## src/rtl/imem_loader_if.sv

```systemverilog
// imem_loader_if: byte-stream handshake from the host plus the instruction
// memory write port driven by the loader.
//   byte_valid/byte_data : host byte offer
//   byte_ready           : loader accepts this cycle (transfer = valid & ready)
//   mem_we/mem_addr/mem_wd : one-cycle word write toward instruction memory
// Modports: master = host/memory side, slave = loader.
interface imem_loader_if;
  logic        byte_valid;
  logic [7:0]  byte_data;
  logic        byte_ready;
  logic        mem_we;
  logic [31:0] mem_addr;
  logic [31:0] mem_wd;

  modport master (output byte_valid, byte_data,
                  input  byte_ready, mem_we, mem_addr, mem_wd);
  modport slave  (input  byte_valid, byte_data,
                  output byte_ready, mem_we, mem_addr, mem_wd);
endinterface

```

## src/rtl/imem_loader.sv

```systemverilog
// imem_loader: packs a little-endian byte stream into 32-bit words and writes
// them to consecutive word addresses of the instruction memory, holding the
// core in reset until a full program image has been written.
// Ports:
//   clk, rst   : clock, synchronous active-high reset
//   start      : one-cycle load request (honoured in IDLE/DONE only)
//   num_words  : words to load, legal 1..DEPTH, sampled with start
//   bus        : byte handshake + memory write port (slave modport)
//   busy       : receiving or writing
//   done       : image complete (level)
//   error      : sticky, last start carried an illegal num_words
//   cpu_rst_n  : active-low core reset, released only in DONE
module imem_loader #(
  parameter int          DEPTH     = 1024,
  parameter int          ADDR_W    = 10,
  parameter logic [31:0] BASE_ADDR = 32'h0
) (
  input  logic              clk,
  input  logic              rst,
  input  logic              start,
  input  logic [ADDR_W:0]   num_words,
  imem_loader_if.slave      bus,
  output logic              busy,
  output logic              done,
  output logic              error,
  output logic              cpu_rst_n
);

  typedef enum logic [1:0] {IDLE, RECV, WRITE, DONE} state_t;

  state_t            state, state_nxt;
  logic [ADDR_W:0]   count;
  logic [ADDR_W-1:0] word_idx;
  logic [1:0]        byte_idx;
  logic [31:0]       word;
  logic              xfer, go, bad, legal, last;

  always_comb begin
    state_nxt = state;
    xfer      = 1'b0;
    go        = 1'b0;
    bad       = 1'b0;
    legal     = (num_words != '0) && (num_words <= (ADDR_W+1)'(DEPTH));
    last      = ({1'b0, word_idx} == count - 1'b1);
    case (state)
      IDLE, DONE: if (start) begin
        if (legal) begin
          go        = 1'b1;
          state_nxt = RECV;
        end else begin
          bad = 1'b1;
        end
      end
      RECV: begin
        // byte_ready is high exactly while in RECV, so valid alone qualifies
        xfer = bus.byte_valid;
        if (xfer && byte_idx == 2'd3) state_nxt = WRITE;
      end
      WRITE:   state_nxt = last ? DONE : RECV;
      default: state_nxt = IDLE;
    endcase
  end

  always_ff @(posedge clk) begin
    if (rst) state <= IDLE;
    else     state <= state_nxt;
  end

  // Outputs are registered off the next state so they line up with the state
  // they describe.
  always_ff @(posedge clk) begin
    if (rst) begin
      bus.byte_ready <= 1'b0;
      bus.mem_we     <= 1'b0;
      bus.mem_addr   <= BASE_ADDR;
      bus.mem_wd     <= '0;
      busy           <= 1'b0;
      done           <= 1'b0;
      error          <= 1'b0;
      cpu_rst_n      <= 1'b0;
      count          <= '0;
      word_idx       <= '0;
      byte_idx       <= '0;
      word           <= '0;
    end else begin
      bus.byte_ready <= (state_nxt == RECV);
      bus.mem_we     <= (state_nxt == WRITE);
      busy           <= (state_nxt == RECV) || (state_nxt == WRITE);
      done           <= (state_nxt == DONE);
      cpu_rst_n      <= (state_nxt == DONE);
      if (go) begin
        count    <= num_words;
        word_idx <= '0;
        byte_idx <= '0;
        word     <= '0;
        error    <= 1'b0;
      end
      if (bad) error <= 1'b1;
      if (xfer) begin
        word[{byte_idx, 3'b000} +: 8] <= bus.byte_data;
        byte_idx                      <= byte_idx + 2'd1;
      end
      // Final byte bypasses the packing register so the word is complete
      // in the WRITE cycle itself.
      if (xfer && byte_idx == 2'd3) begin
        bus.mem_addr <= BASE_ADDR + 32'({word_idx, 2'b00});
        bus.mem_wd   <= {bus.byte_data, word[23:0]};
      end
      if (state == WRITE && !last) word_idx <= word_idx + 1'b1;
    end
  end

endmodule

```

## src/flat_wrapper.sv

```systemverilog
// flat-port wrapper written by rule: the top's interface ports become plain ports
module imem_loader_flat 
#(
  parameter int          DEPTH     = 1024,
  parameter int          ADDR_W    = 10,
  parameter logic [31:0] BASE_ADDR = 32'h0
)
  (clk, rst, start, num_words, busy, done, error, cpu_rst_n, bus_byte_valid, bus_byte_data, bus_byte_ready, bus_mem_we, bus_mem_addr, bus_mem_wd);
  imem_loader_if bus_i ();
  input  logic clk;
  input  logic rst;
  input  logic start;
  input  logic [ADDR_W:0] num_words;
  output logic busy;
  output logic done;
  output logic error;
  output logic cpu_rst_n;
  input wire logic [$bits(bus_i.byte_valid)-1:0] bus_byte_valid;
  input wire logic [$bits(bus_i.byte_data)-1:0] bus_byte_data;
  output wire logic [$bits(bus_i.byte_ready)-1:0] bus_byte_ready;
  output wire logic [$bits(bus_i.mem_we)-1:0] bus_mem_we;
  output wire logic [$bits(bus_i.mem_addr)-1:0] bus_mem_addr;
  output wire logic [$bits(bus_i.mem_wd)-1:0] bus_mem_wd;
  assign bus_i.byte_valid = bus_byte_valid;
  assign bus_i.byte_data = bus_byte_data;
  assign bus_byte_ready = bus_i.byte_ready;
  assign bus_mem_we = bus_i.mem_we;
  assign bus_mem_addr = bus_i.mem_addr;
  assign bus_mem_wd = bus_i.mem_wd;
  imem_loader #(.DEPTH(DEPTH), .ADDR_W(ADDR_W), .BASE_ADDR(BASE_ADDR)) u_core (.clk(clk), .rst(rst), .start(start), .num_words(num_words), .bus(bus_i), .busy(busy), .done(done), .error(error), .cpu_rst_n(cpu_rst_n));
endmodule
```

## config.mk

```make
export PLATFORM = asap7
export DESIGN_NAME = imem_loader_flat
export DESIGN_NICKNAME = d
export VERILOG_FILES = /design/src/rtl/imem_loader_if.sv /design/src/rtl/imem_loader.sv /design/src/flat_wrapper.sv
export SDC_FILE = /design/constraint.sdc
export NUM_CORES = 1
export LEC_CHECK = 0
export ABC_CLOCK_PERIOD_IN_PS = 530
export BUFFER_PORTS_ARGS = -buffer_cell BUFx2_ASAP7_75t_R
export CELL_PAD_IN_SITES_DETAIL_PLACEMENT = 1
export CELL_PAD_IN_SITES_GLOBAL_PLACEMENT = 1
export CORE_MARGIN = 3
export CORE_UTILIZATION = 48
export CORNER = TC
export CTS_BUF_LIST = BUFx16f_ASAP7_75t_R
export CTS_CLUSTER_SIZE = 24
export DETAILED_ROUTE_END_ITERATION = 6
export HOLD_SLACK_MARGIN = 12.0
export PLACE_DENSITY = 0.94
export SLEW_MARGIN = 20
export SYNTH_ARGS = -nofsm -noshare
export SYNTH_HDL_FRONTEND = slang
export SYNTH_SLANG_ARGS = --single-unit
export TNS_END_PERCENT = 10
```

## constraint.sdc

```tcl
# times in ps, capacitances in fF
create_clock -name clk -period 530 [get_ports clk]
set_input_delay 53 -clock clk [delete_from_list [all_inputs] [get_ports clk]]
set_output_delay 53 -clock clk [all_outputs]
set_load 2 [all_outputs]
```

==> Word level (Yosys, flattened, before mapping) <==
Index checks and enable logic that the tools add are counted.
{ "totals": {"ff_bits": 104, "latchBits": 0, "ram_bits": 0, "romBits": 0, "input_bits": 23, "out_inout_bits": 70, "wordCells": 61, "memories": 0} }
{ "op_classes": {"addsub": 4, "multipliers": 0, "div_mod_pow": 0, "n_lt_le_gt_ge": 1, "n_eq_ne": 8, "n_shift": 2, "n_mux": 22, "bitwise": 0, "reduce_logical": 12} }
{ "ops": {"columns": ["cell", "n"], "rows": [
  ["32-bit two-way mux", 3],
  ["32-bit bitwise mux", 1],
  ["8-bit by 7-bit variable shift with 32-bit output (first input constant)", 1],
  ["8-bit by 7-bit variable part select with 32-bit output", 1],
  ["10-bit two-way mux", 2],
  ["2-bit two-way mux", 6],
  ["10-bit by 11-bit == test with 1-bit output", 1],
  ["11-bit less-or-equal comparator (second input constant)", 1],
  ["11-bit nonzero test", 1],
  ["11-bit by 1-bit subtractor with 11-bit output (second input constant)", 1],
  ["10-bit by 1-bit adder with 10-bit output (second input constant)", 1],
  ["2-bit == test (second input constant)", 5],
  ["1-bit two-way mux", 9],
  ["5-bit negation with 7-bit output", 1],
  ["2-bit one-hot mux with 3 select lines", 1],
  ["2-bit nonzero test", 3],
  ["2-bit by 1-bit == test with 1-bit output (second input constant)", 2],
  ["1-bit logical AND", 4],
  ["2-bit by 1-bit adder with 2-bit output (second input constant)", 1],
  ["2-bit zero test", 1],
  ["2-bit OR reduction", 1],
  ["1-bit zero test", 1],
  ["1-bit logical OR", 1]
]} }

==> Depth between registers and ports, before layout <==
Gate-level depths: netlist (run 1).
{ "depth": {"ltp_word": 9, "ltp_mapped": 8, "depth_no_buf": 7} }

==> Least setup slack after synthesis (run 1) <==
OpenSTA, ideal clock, no wires.
{ "synth_timing": {"path_type": "reg-to-reg", "start": "register u_core.count[0]", "end": "register u_core.word_idx[1]", "setup_time_ps": 20.4, "arrival_time_ps": 356.1, "t_required_ps": 509.6, "path_slack_ps": 153.5, "stages_incl_launch_ff": 9, "path_buffers": 1, "period_less_slack_ps": 376.5, "cell_sequence": "DFFHQNx1 AND4x2 BUFx6f NAND3x1 AO32x1 OR5x1 OR5x1 AOI211x1 AO221x2"} }
{ "synth_between": {"elab_chain_len": 5, "word_cells_on_any_way": 6, "classes_between": "add/sub: 1; eq/ne: 1; mux: 1; reduce/logical: 3"} }
{ "synth_rtl": {"columns": ["item", "line_no", "rtl"], "rows": [
  ["start: declaration", "imem_loader.sv:32", "logic [ADDR_W:0] count;"],
  ["start signal: assignment", "imem_loader.sv:92", "count <= num_words;"],
  ["11-bit by 1-bit subtractor with 11-bit output (*)", "imem_loader.sv:44", "last = ({1'b0, word_idx} == count - 1'b1);"],
  ["10-bit by 11-bit == test with 1-bit output (*)", "imem_loader.sv:44", null],
  ["1-bit zero test (*)", "imem_loader.sv:109", "if (state == WRITE && !last) word_idx <= word_idx + 1'b1;"],
  ["1-bit logical AND (*)", "imem_loader.sv:109", null],
  ["10-bit two-way mux or 2-bit nonzero test (tied branches)", null, null],
  ["end signal: assignment", "imem_loader.sv:109", null],
  ["end: declaration", "imem_loader.sv:33", "logic [ADDR_W-1:0] word_idx;"]
]} }
Mark *: on every way between the ends. The rest lies on a longest branch, timed or not.
A chain may end at the register's enable or synchronous reset.

==> Worst setup path in the final report (run 1) <==
{ "layout_timing": {"start": "register u_core.count[0]", "end": "register u_core.word_idx[6]"} }
Same word-level chain as after synthesis.

==> results.json, run 1 <==
{
  "fin_skew_ps": 3.776,
  "cts_setup_buffers": 0,
  "drv_cap": 0,
  "grt_setup_unrepaired": "false",
  "grt_max_degree": 70,
  "timing.hold.ws_ps": 38.34,
  "busiest_layer": "M2",
  "r2r_start": "u_core.count[0]",
  "synth_flop_cell": "DFFHQNx1",
  "ctsHoldBuffers": 0,
  "hold_viol_final": 0,
  "setup_viol": 0,
  "routed_wl_mm": 1.597,
  "cts.sinks": 96,
  "synth_seq_cells": 96,
  "track_usage_pct": 5.869,
  "status": "completed",
  "gp_congestion": 0.5590,
  "cts_resized": 0,
  "clk_latency_ps": 49,
  "clock_path_buffers": 2,
  "r2r_end": "u_core.word_idx[6]",
  "gr-usage-m4_pct": 2.809,
  "fin_setup_tns_ps": 0,
  "peakVddDrop_mv": 2.661,
  "clk_pin_slew_worst_paths_ps": 13,
  "num_rows": 43,
  "use_m2_pct": 12.36,
  "whs_endpoint": "u_core.count[7]",
  "area_growth_pct": 11.60,
  "fin_crit_ps": 423.0,
  "hold_start": "num_words[7]",
  "avgSynthCellArea_um2": 0.1260,
  "synth_cell_type_count": 31,
  "path_delay_family": "simple AND/OR/NAND/NOR gates",
  "hpwl_mm": 1.194,
  "async_flop_share_pct": 0,
  "ff2ff_setup_slack_ps": 107,
  "die_h_um": 17.94,
  "powerDensity_mw_per_mm2": 6541,
  "routed_via_density": 7.031,
  "crit_chain": "AND4x2 > AND3x1 > XNOR2x2 > OA211x2 > OR5x1 > AOI211x1 > AO221x2",
  "drc": 0,
  "core_um2": 137.9,
  "grtUsagem3_pct": 11.11,
  "worstPathMaxFanout": 12,
  "ys_warn_count": 1,
  "drt_iter0_drc": 131,
  "slew_violations": 0,
  "avgRoutedWirePerCell_um": 2.352,
  "die_w_um": 17.94,
  "hp-class": "primary input to register",
  "layout-drive-gt1-share_pct": 32.88,
  "cp.required_ps": 565,
  "syn_inst": 543,
  "r2r_cells": 7,
  "p_leak_nw": 73.26,
  "firstDrtPassIters": 4,
  "grt_remaining_overflow": 0,
  "final_common_cell": "DFFHQNx1",
  "fin_nets": 611,
  "grt_pass1_vias": 4586,
  "fmax_mhz": 2364,
  "worstMarginPinSlew_ps": 201.7,
  "crit_path_max_incr_delay_ps": 73,
  "end_kind": "register",
  "num_antenna_cells": 0,
  "crit_arrival_ps": 458,
  "cts_buffers": 9,
  "grt_pass1_wl_mm": 2.445,
  "io_buffers": 70,
  "ys_seq_area_share_pct": 40.93,
  "die_area_um2": 321.7,
  "holdPathStages": 2,
  "cts_tree": "built",
  "path_class": "register to register",
  "worst-path-buf-inv": 0,
  "layout_common_cells": "96 x DFFHQNx1, 73 x NAND2x1, 70 x BUFx2",
  "htree_levels": 3,
  "cts_root_buffer": "BUFx16f",
  "start_util_pct": 49.59,
  "ios": 93,
  "ant_nets": 0,
  "netlist_area_um2": 68.40,
  "layout_worst_path_cycle_share_pct": 79.80,
  "vias": 4774,
  "relSlewSlack_pct": 36.96,
  "cpMaxStageDelayCell": "DFFHQNx1",
  "critPathLaunchType": "register",
  "cp.depth": 7
}
## cell type report
| type | count | area, µm² |
|---|---|---|
| Fill cell | 964 | 61.60 |
| Multi-Input combinational cell | 317 | 32.75 |
| Sequential cell | 96 | 27.99 |
| Timing Repair Buffer | 73 | 5.365 |
| Clock buffer | 10 | 3.208 |
| Inverter | 69 | 3.033 |
| Tap cell | 86 | 2.508 |
| Tie cell | 22 | 0.9623 |
| Clock inverter | 6 | 0.5103 |
## worst register-to-register path, delay by kind of cell, from the launching register on
family | cells | stage delay [ps]
AO/OA/AOI/OAI | 3 | 137
XOR/XNOR | 1 | 41
flip-flops | 1 | 73
AND/OR/NAND/NOR | 3 | 158
## metal layers
layer  vias up  wire length, µm
M7           -                0
M6           0                0
M5           0               81
M4          70              168
M3         238              728
M2        2590              617
M1        1876                -
## how the worst max path moves through the flow
stage | start | endpoint | slack [ps]
final | u_core.count[0] | u_core.word_idx[6] | 107
after global placement | u_core.count[0] | u_core.word_idx[4] | 124
after detailed placement | u_core.count[0] | u_core.word_idx[1] | 110
after floorplan | u_core.count[0] | u_core.word_idx[1] | 154
after CTS | u_core.count[0] | u_core.word_idx[1] | 111
after global routing | u_core.count[0] | u_core.word_idx[1] | 99
## logic make-up after synthesis
family | after synthesis | share of synthesized area [%]
flops | 96 | 40.93
compound gates | 120 | 20.00
simple gates | 183 | 24.60
xor+xnor | 14 | 3.283
buf+inv | 129 | 11.13
other cells | 1 | 0.06395
## synthesized netlist by cell type, types with 3 or more instances
cell type / count / share of area [%]
OR2x2: 8 / 1.0
OR3x1: 32 / 4.1
NOR2x1: 11 / 1.4
OR4x1: 9 / 1.3
AND5x1: 6 / 1.0
AND3x1: 15 / 1.9
AO32x1: 3 / 0.51
AND2x2: 13 / 1.7
AO21x1: 17 / 2.2
OR5x1: 3 / 0.51
AND4x1: 8 / 1.2
INVx1: 69 / 4.4
XNOR2x2: 12 / 2.8
DFFHQNx1: 96 / 41
AO221x2: 4 / 0.94
AOI21x1: 29 / 4.9
BUFx2: 55 / 5.9
OA211x2: 56 / 9.6
OA21x2: 8 / 1.2
NAND2x1: 73 / 9.3
## through the flow
stage	instances	total power, W	setup slack (ps)	util (%)	instance area, µm²
finish	679	0.0004993	107.0	55.34	76.33
global route	679	0.0005088	99.41	55.34	76.33
CTS	679	0.0004997	111.3	55.34	76.33
detailed placement	663	0.0002785	110.2	52.64	72.61
global placement	663	0.0002774	124.4	52.64	72.61
floorplan	564	0.0002743	153.5	-	69.31
## sequential cells by signal, summed over array words and instances, names as in the netlist
| signal | count |
|---|---|
| u_core.word_idx | 10 |
| u_core.byte_idx | 2 |
| u_core.count | 11 |
| u_core.bus.mem_wd | 32 |
| u_core.bus.mem_addr | 10 |
| u_core.done | 1 |
| u_core.error | 1 |
| u_core.state | 2 |
| u_core.busy | 1 |
| u_core.word | 24 |
| u_core.bus.byte_ready | 1 |
| u_core.bus.mem_we | 1 |
## power breakdown
group	switching, W	total [W]	internal (W)	leakage, nW
registers	0.00000451	0.000225	0.000221	21.1
clock network	0.0000907	0.000226	0.000135	5.70
logic	0.0000265	0.0000486	0.0000221	46.5
Power figures use the tool's default switching activity.
==> inputs of run 2 (changes only) <==
--- a/config.mk
+++ b/config.mk
@@ -5,18 +5,19 @@
 export SDC_FILE = /design/constraint.sdc
 export NUM_CORES = 1
 export LEC_CHECK = 0
-export ABC_CLOCK_PERIOD_IN_PS = 530
+export ABC_AREA = 1
+export ABC_CLOCK_PERIOD_IN_PS = 430
 export BUFFER_PORTS_ARGS = -buffer_cell BUFx2_ASAP7_75t_R
 export CELL_PAD_IN_SITES_DETAIL_PLACEMENT = 1
 export CELL_PAD_IN_SITES_GLOBAL_PLACEMENT = 1
 export CORE_MARGIN = 3
-export CORE_UTILIZATION = 48
+export CORE_UTILIZATION = 44
 export CORNER = TC
 export CTS_BUF_LIST = BUFx16f_ASAP7_75t_R
 export CTS_CLUSTER_SIZE = 24
 export DETAILED_ROUTE_END_ITERATION = 6
 export HOLD_SLACK_MARGIN = 12.0
-export PLACE_DENSITY = 0.94
+export PLACE_DENSITY = 0.88
 export SLEW_MARGIN = 20
 export SYNTH_ARGS = -nofsm -noshare
 export SYNTH_HDL_FRONTEND = slang
==> constraint.sdc (replaced) <==
# times in ps, capacitances in fF
create_clock -name clk -period 430 [get_ports clk]
set_input_delay 43 -clock clk [delete_from_list [all_inputs] [get_ports clk]]
set_output_delay 43 -clock clk [all_outputs]
set_load 2 [all_outputs]
==> run 2 against run 1 <==
Sequential cell count did not move; clock-buffer cell count fell by 1; highest routed layer unchanged; utilization fell by 3.1 points; global-route usage fell by 0.66 points; maximum frequency rose by 16%; clock skew rose by 1.5 ps; critical endpoint is now u_core.word_idx[5]; critical path type unchanged.
==> results.json, run 2 <==
{
  "drv_cap": 0,
  "fin_nets": 592,
  "syn_inst": 504,
  "cts.sinks": 96,
  "top_regs": "u_core.bus.mem_wd: 32 flops, u_core.word: 24 flops, u_core.count: 11 flops",
  "grt_remaining_overflow": 0,
  "num_rows": 44,
  "synth_flop_cell": "DFFHQNx1",
  "p_leak_nw": 65.23,
  "track_usage_pct": 5.210,
  "firstDrtPassIters": 3,
  "yosysMostFrequentCell": "INVx1",
  "gp_congestion": 0.5202,
  "num_antenna_cells": 0,
  "fin_area_um2": 75.79,
  "worstMarginPinSlew_ps": 179.9,
  "worstPathMaxFanout": 8,
  "fillers": 978,
  "report.power.total_w": 0.0006208,
  "final_common_cell": "INVx1",
  "die_h_um": 18.23,
  "largest_register_ffs": 32,
  "status": "completed",
  "avgSynthCellArea_um2": 0.1307,
  "synth-xor-area-share_pct": 3.919,
  "hold_viol_final": 0,
  "layout-drive-gt1-share_pct": 25.26,
  "layout.cells.non_filler": 662,
  "cp_common_cell": "NAND2x1",
  "end_kind": "register",
  "synth_compound_area_share_pct": 22.09,
  "crit_chain": "NAND2x1 > NOR2x2 > XOR2x1 > XOR2x2 > NAND2x2 > NOR2x1 > NAND2x1 > OAI21x1 > BUFx3 > NAND3x1 > AOI21x1",
  "clk_latency_ps": 50,
  "grt_pass1_wl_mm": 2.177,
  "worst-path-buf-inv": 1,
  "fin_crit_ps": 364.5,
  "synth_seq_cells": 96,
  "vias": 4127,
  "crit_path_max_incr_delay_ps": 72,
  "clock_path_buffers": 2,
  "setup_viol": 0,
  "path_class": "register to register",
  "netlist_area_um2": 65.86,
  "start_util_pct": 45.42,
  "io_buffers": 70,
  "netlist_top_cells_count": "109 x INVx1, 96 x DFFHQNx1, 57 x NAND2x1",
  "die_area_um2": 332.5,
  "synth_top_cell_area_share_pct": 42.51,
  "clk_pin_slew_worst_paths_ps": 14,
  "async_flop_share_pct": 0,
  "cts_root_buffer": "BUFx16f",
  "synth.area.top_cells": "DFFHQNx1 43%, AO22x1 8.4%, NAND2x1 7.6%",
  "layout_common_cells": "109 x INVx1, 96 x DFFHQNx1, 70 x BUFx2",
  "ctsHoldBuffers": 0,
  "ant_nets": 0,
  "placedInstanceArea_um2": 71.66,
  "synth_comb_area_leader": "compound AO/OA/AOI/OAI gates",
  "core_um2": 145.0,
  "path_delay_family": "simple AND/OR/NAND/NOR gates",
  "grt_setup_unrepaired": "false",
  "synth-simple-area-share_pct": 18.80,
  "critPathLaunchType": "register",
  "hp-class": "primary input to register",
  "drt_iter0_drc": 117,
  "ios": 93,
  "ys_warn_count": 1,
  "htree_levels": 3,
  "layout_worst_path_cycle_share_pct": 84.76,
  "routed_wl_mm": 1.423,
  "crit_arrival_ps": 397,
  "hpwl_mm": 1.144,
  "cts_resized": 0,
  "fmax_mhz": 2744,
  "area_growth_pct": 15.08,
  "ff2ff_setup_slack_ps": 66,
  "grt_pass1_vias": 4164,
  "drc": 0,
  "synth_cell_type_count": 28,
  "timing.hold.ws_ps": 17.38,
  "slew_violations": 0,
  "cts_buffers": 9,
  "fin_setup_tns_ps": 0,
  "cts_setup_buffers": 0,
  "powerDensity_mw_per_mm2": 8191,
  "avgRoutedWirePerCell_um": 2.150,
  "dpl.cell_count": 646,
  "routed_via_density": 6.234,
  "grt_max_degree": 45,
  "fin_skew_ps": 5.235,
  "synth.largest_area_cell": "DFFHQNx1",
  "ys_seq_area_share_pct": 42.51,
  "peakVddDrop_mv": 2.782,
  "cp.required_ps": 463,
  "synth_fa_ha_area_share_pct": 0,
  "cpMaxStageDelayCell": "DFFHQNx1",
  "die_w_um": 18.23,
  "cts_tree": "built",
  "regMostFlops": "u_core.bus.mem_wd",
  "relSlewSlack_pct": 43.77
}
## run 2: cell type report
type | count | area (µm²) | area share (%)
flip-flops and latches | 96 | 27.99 | 36.94
multi-input cells | 253 | 29.51 | 38.94
clock buffers | 9 | 2.887 | 3.809
clock inverters | 7 | 1.239 | 1.635
repair buffers | 76 | 5.745 | 7.580
inverters | 111 | 4.884 | 6.445
well taps | 88 | 2.566 | 3.386
tie cells | 22 | 0.9623 | 1.270
## run 2: worst paths after layout
kind                    start                    end  depth (start not counted)
max           u_core.count[2]     u_core.word_idx[5]                         11
min          bus_byte_data[6]  u_core.bus.mem_wd[30]                          2
max reg2reg   u_core.count[2]     u_core.word_idx[5]                         11
min reg2reg   u_core.word[13]        u_core.word[13]                          1
## run 2: cell families after synthesis
group                  count (synthesis)
XOR/XNOR                              16
AND/OR/NAND/NOR                      123
buffers and inverters                154
flip-flops                            96
other                                  1
AO/OA/AOI/OAI                        114
## run 2: stage by stage
stage / util, % / worst slack, ps
6_report: 52.27 / 65.54
5_1_grt: 52.27 / 50.26
2_1_floorplan: - / 109.2
3_3_place_gp: 49.43 / 72.39
3_5_place_dp: 49.43 / 61.92
4_1_cts: 52.27 / 64.17
## run 2: power by group
group	internal (W)	switching [W]
combinational	0.0000253	0.0000405
clock	0.000157	0.000123
sequential	0.000271	0.00000395
total	0.000453	0.000167
## run 2: routing by layer
| layer | wire length [µm] | global-route usage, % | part of all wire (%) | vias to the layer above |
|---|---|---|---|---|
| M2 | 483 | 9.532 | 34 | 2178 |
| M7 | 0 | 0 | 0 | - |
| M3 | 683 | 10.55 | 48 | 191 |
| M6 | 0 | 0 | 0 | 0 |
| M1 | - | - | - | 1681 |
| M5 | 116 | 2.684 | 8.2 | 0 |
| M4 | 140 | 2.688 | 9.8 | 77 |
==> inputs of run 3 (changes only) <==
--- a/config.mk
+++ b/config.mk
@@ -6,7 +6,7 @@
 export NUM_CORES = 1
 export LEC_CHECK = 0
 export ABC_AREA = 1
-export ABC_CLOCK_PERIOD_IN_PS = 430
+export ABC_CLOCK_PERIOD_IN_PS = 350
 export BUFFER_PORTS_ARGS = -buffer_cell BUFx2_ASAP7_75t_R
 export CELL_PAD_IN_SITES_DETAIL_PLACEMENT = 1
 export CELL_PAD_IN_SITES_GLOBAL_PLACEMENT = 1
==> constraint.sdc (replaced) <==
# times in ps, capacitances in fF
create_clock -name clk -period 350 [get_ports clk]
set_input_delay 35 -clock clk [delete_from_list [all_inputs] [get_ports clk]]
set_output_delay 35 -clock clk [all_outputs]
set_load 2 [all_outputs]
==> run 3 against run 2 <==
Final area rose by 1.9%; sequential cell count stayed put; cell count up 2.0%; clock power rose by 30%; die area did not move; combinational power is 28% higher; register-to-register slack got worse by 49 ps; routed wire length up 1.8%; worst hold slack improved by 0.71 ps; non-clock buffer count increased by 14; sequential share of layout area decreased by 0.70 points; utilization grew 1.0 points.
==> results.json, run 3 (synthesized netlist as in run 2, its figures left out) <==
{
  "setup_viol": 0,
  "layout.cells.non_filler": 675,
  "vias": 4148,
  "hold_viol_final": 0,
  "routed_wl_mm": 1.448,
  "fin_setup_tns_ps": 0,
  "fin_skew_ps": 4.445,
  "grt_pass1_vias": 4319,
  "powerDensity_mw_per_mm2": 10200,
  "clk_latency_ps": 49,
  "pwr-share-comb_pct": 10.7,
  "fin_nets": 606,
  "hp-class": "primary input to register",
  "end_kind": "register",
  "layout_worst_path_cycle_share_pct": 95.38,
  "final_common_cell": "INVx1",
  "core_um2": 145.0,
  "hpwl_mm": 1.149,
  "drv_cap": 0,
  "ios": 93,
  "fmax_mhz": 2996,
  "worstPathMaxFanout": 12,
  "cts_setup_buffers": 0,
  "start_util_pct": 45.42,
  "grt_remaining_overflow": 0,
  "top_regs": "u_core.bus.mem_wd: 32 flops, u_core.word: 24 flops, u_core.count: 11 flops",
  "pwr-share-seq_pct": 43.0,
  "cts_tree": "built",
  "report.power.total_w": 0.0007878,
  "p_int_w": 0.0005916,
  "switching_share_pct": 24.90,
  "fin_crit_ps": 333.8,
  "relSlewSlack_pct": 57.45,
  "cts_resized": 0,
  "drc": 0,
  "drt_iter0_drc": 134,
  "die_w_um": 18.23,
  "io_buffers": 70,
  "grt_setup_unrepaired": "false",
  "num_antenna_cells": 0,
  "worstMarginPinSlew_ps": 136.2,
  "grt_max_degree": 45,
  "area_growth_pct": 17.31,
  "layout_common_cells": "109 x INVx1, 96 x DFFHQNx1, 78 x BUFx2",
  "peakVddDrop_mv": 3.457,
  "slew_violations": 0,
  "gp_congestion": 0.5276,
  "die_h_um": 18.23,
  "avgRoutedWirePerCell_um": 2.145,
  "die_area_um2": 332.5,
  "num_rows": 44,
  "ctsHoldBuffers": 8,
  "critPathLaunchType": "register",
  "clock_power_share_pct": 46.3,
  "track_usage_pct": 5.365,
  "cts_root_buffer": "BUFx16f",
  "clock_path_buffers": 2,
  "p_switching_w": 0.0001961,
  "status": "completed",
  "path_class": "register to register",
  "largest_register_ffs": 32,
  "clk_pin_slew_worst_paths_ps": 14,
  "grt_pass1_wl_mm": 2.242,
  "routed_via_density": 6.145,
  "post-place-ws_ps": 14.85,
  "worst_slack_ps": 16.18,
  "cts.sinks": 96,
  "cts_buffers": 9,
  "regMostFlops": "u_core.bus.mem_wd",
  "cp.required_ps": 385,
  "ant_nets": 0,
  "crit_arrival_ps": 369,
  "firstDrtPassIters": 2,
  "p_leak_nw": 67.44,
  "layout-drive-gt1-share_pct": 26.92,
  "final_util_pct": 53.29,
  "htree_levels": 3,
  "dpl.cell_count": 652
}
[run 3: path summary, 6_finish.rpt]
| kind | startpoint | cells past startpoint | endpoint | slack (ps) |
|---|---|---|---|---|
| worst max-delay path | u_core.count[0] | 12 | u_core.word_idx[0] | 16 |
| worst min-delay path | num_words[10] | 3 | u_core.count[10] | 18 |
| worst max register to register | u_core.count[0] | 12 | u_core.word_idx[0] | 16 |
| worst min register to register | u_core.word[13] | 1 | u_core.word[13] | 52 |
[run 3: stage by stage]
stage               hold WS, ps  instance area (µm²)
CTS                       18.02                77.26
global route              16.95                77.26
detailed placement        51.80                72.24
global placement          51.40                72.24
finish                    18.09                77.26
floorplan                 42.09                66.78
[run 3: power groups by stage]
| stage | clock network, W | logic [W] | registers, W |
|---|---|---|---|
| after CTS | 0.000368 | 0.0000847 | 0.000339 |
| after floorplan | 0 | 0.0000738 | 0.000346 |
| after global placement | 0 | 0.0000811 | 0.000347 |
| after global routing | 0.000378 | 0.0000892 | 0.000338 |
| final | 0.000365 | 0.0000844 | 0.000338 |
| after detailed placement | 0 | 0.0000825 | 0.000347 |
[run 3: worst max-delay path, stage by stage, from the launching register on]
cell and delay, ps:
DFFHQNx1 52, BUFx6f 26, NAND2x2 22, NOR2x2 22, NAND3x2 26, NAND2x1 19
XOR2x2 37, NOR2x1 12, NAND3x1 15, OAI21x1 18, BUFx6f 30, AO21x1 28
NOR2x1 10
[run 3: cell type report]
cell class,instances,area [µm²]
inverters,111,4.884
repair buffers,90,6.911
fillers,985,67.72
multi-input cells,253,29.51
well taps,88,2.566
clock buffers,11,3.528
flip-flops and latches,96,27.99
clock inverters,4,0.9040
tie cells,22,0.9623
[run 3: layer usage]
metal	vias to the layer above	wire length, µm	global-route usage [%]
M1	1709	-	-
M5	0	117	2.769
M6	0	0	0
M7	-	0	0
M4	76	110	2.188
M3	155	703	10.99
M2	2208	516	10.17
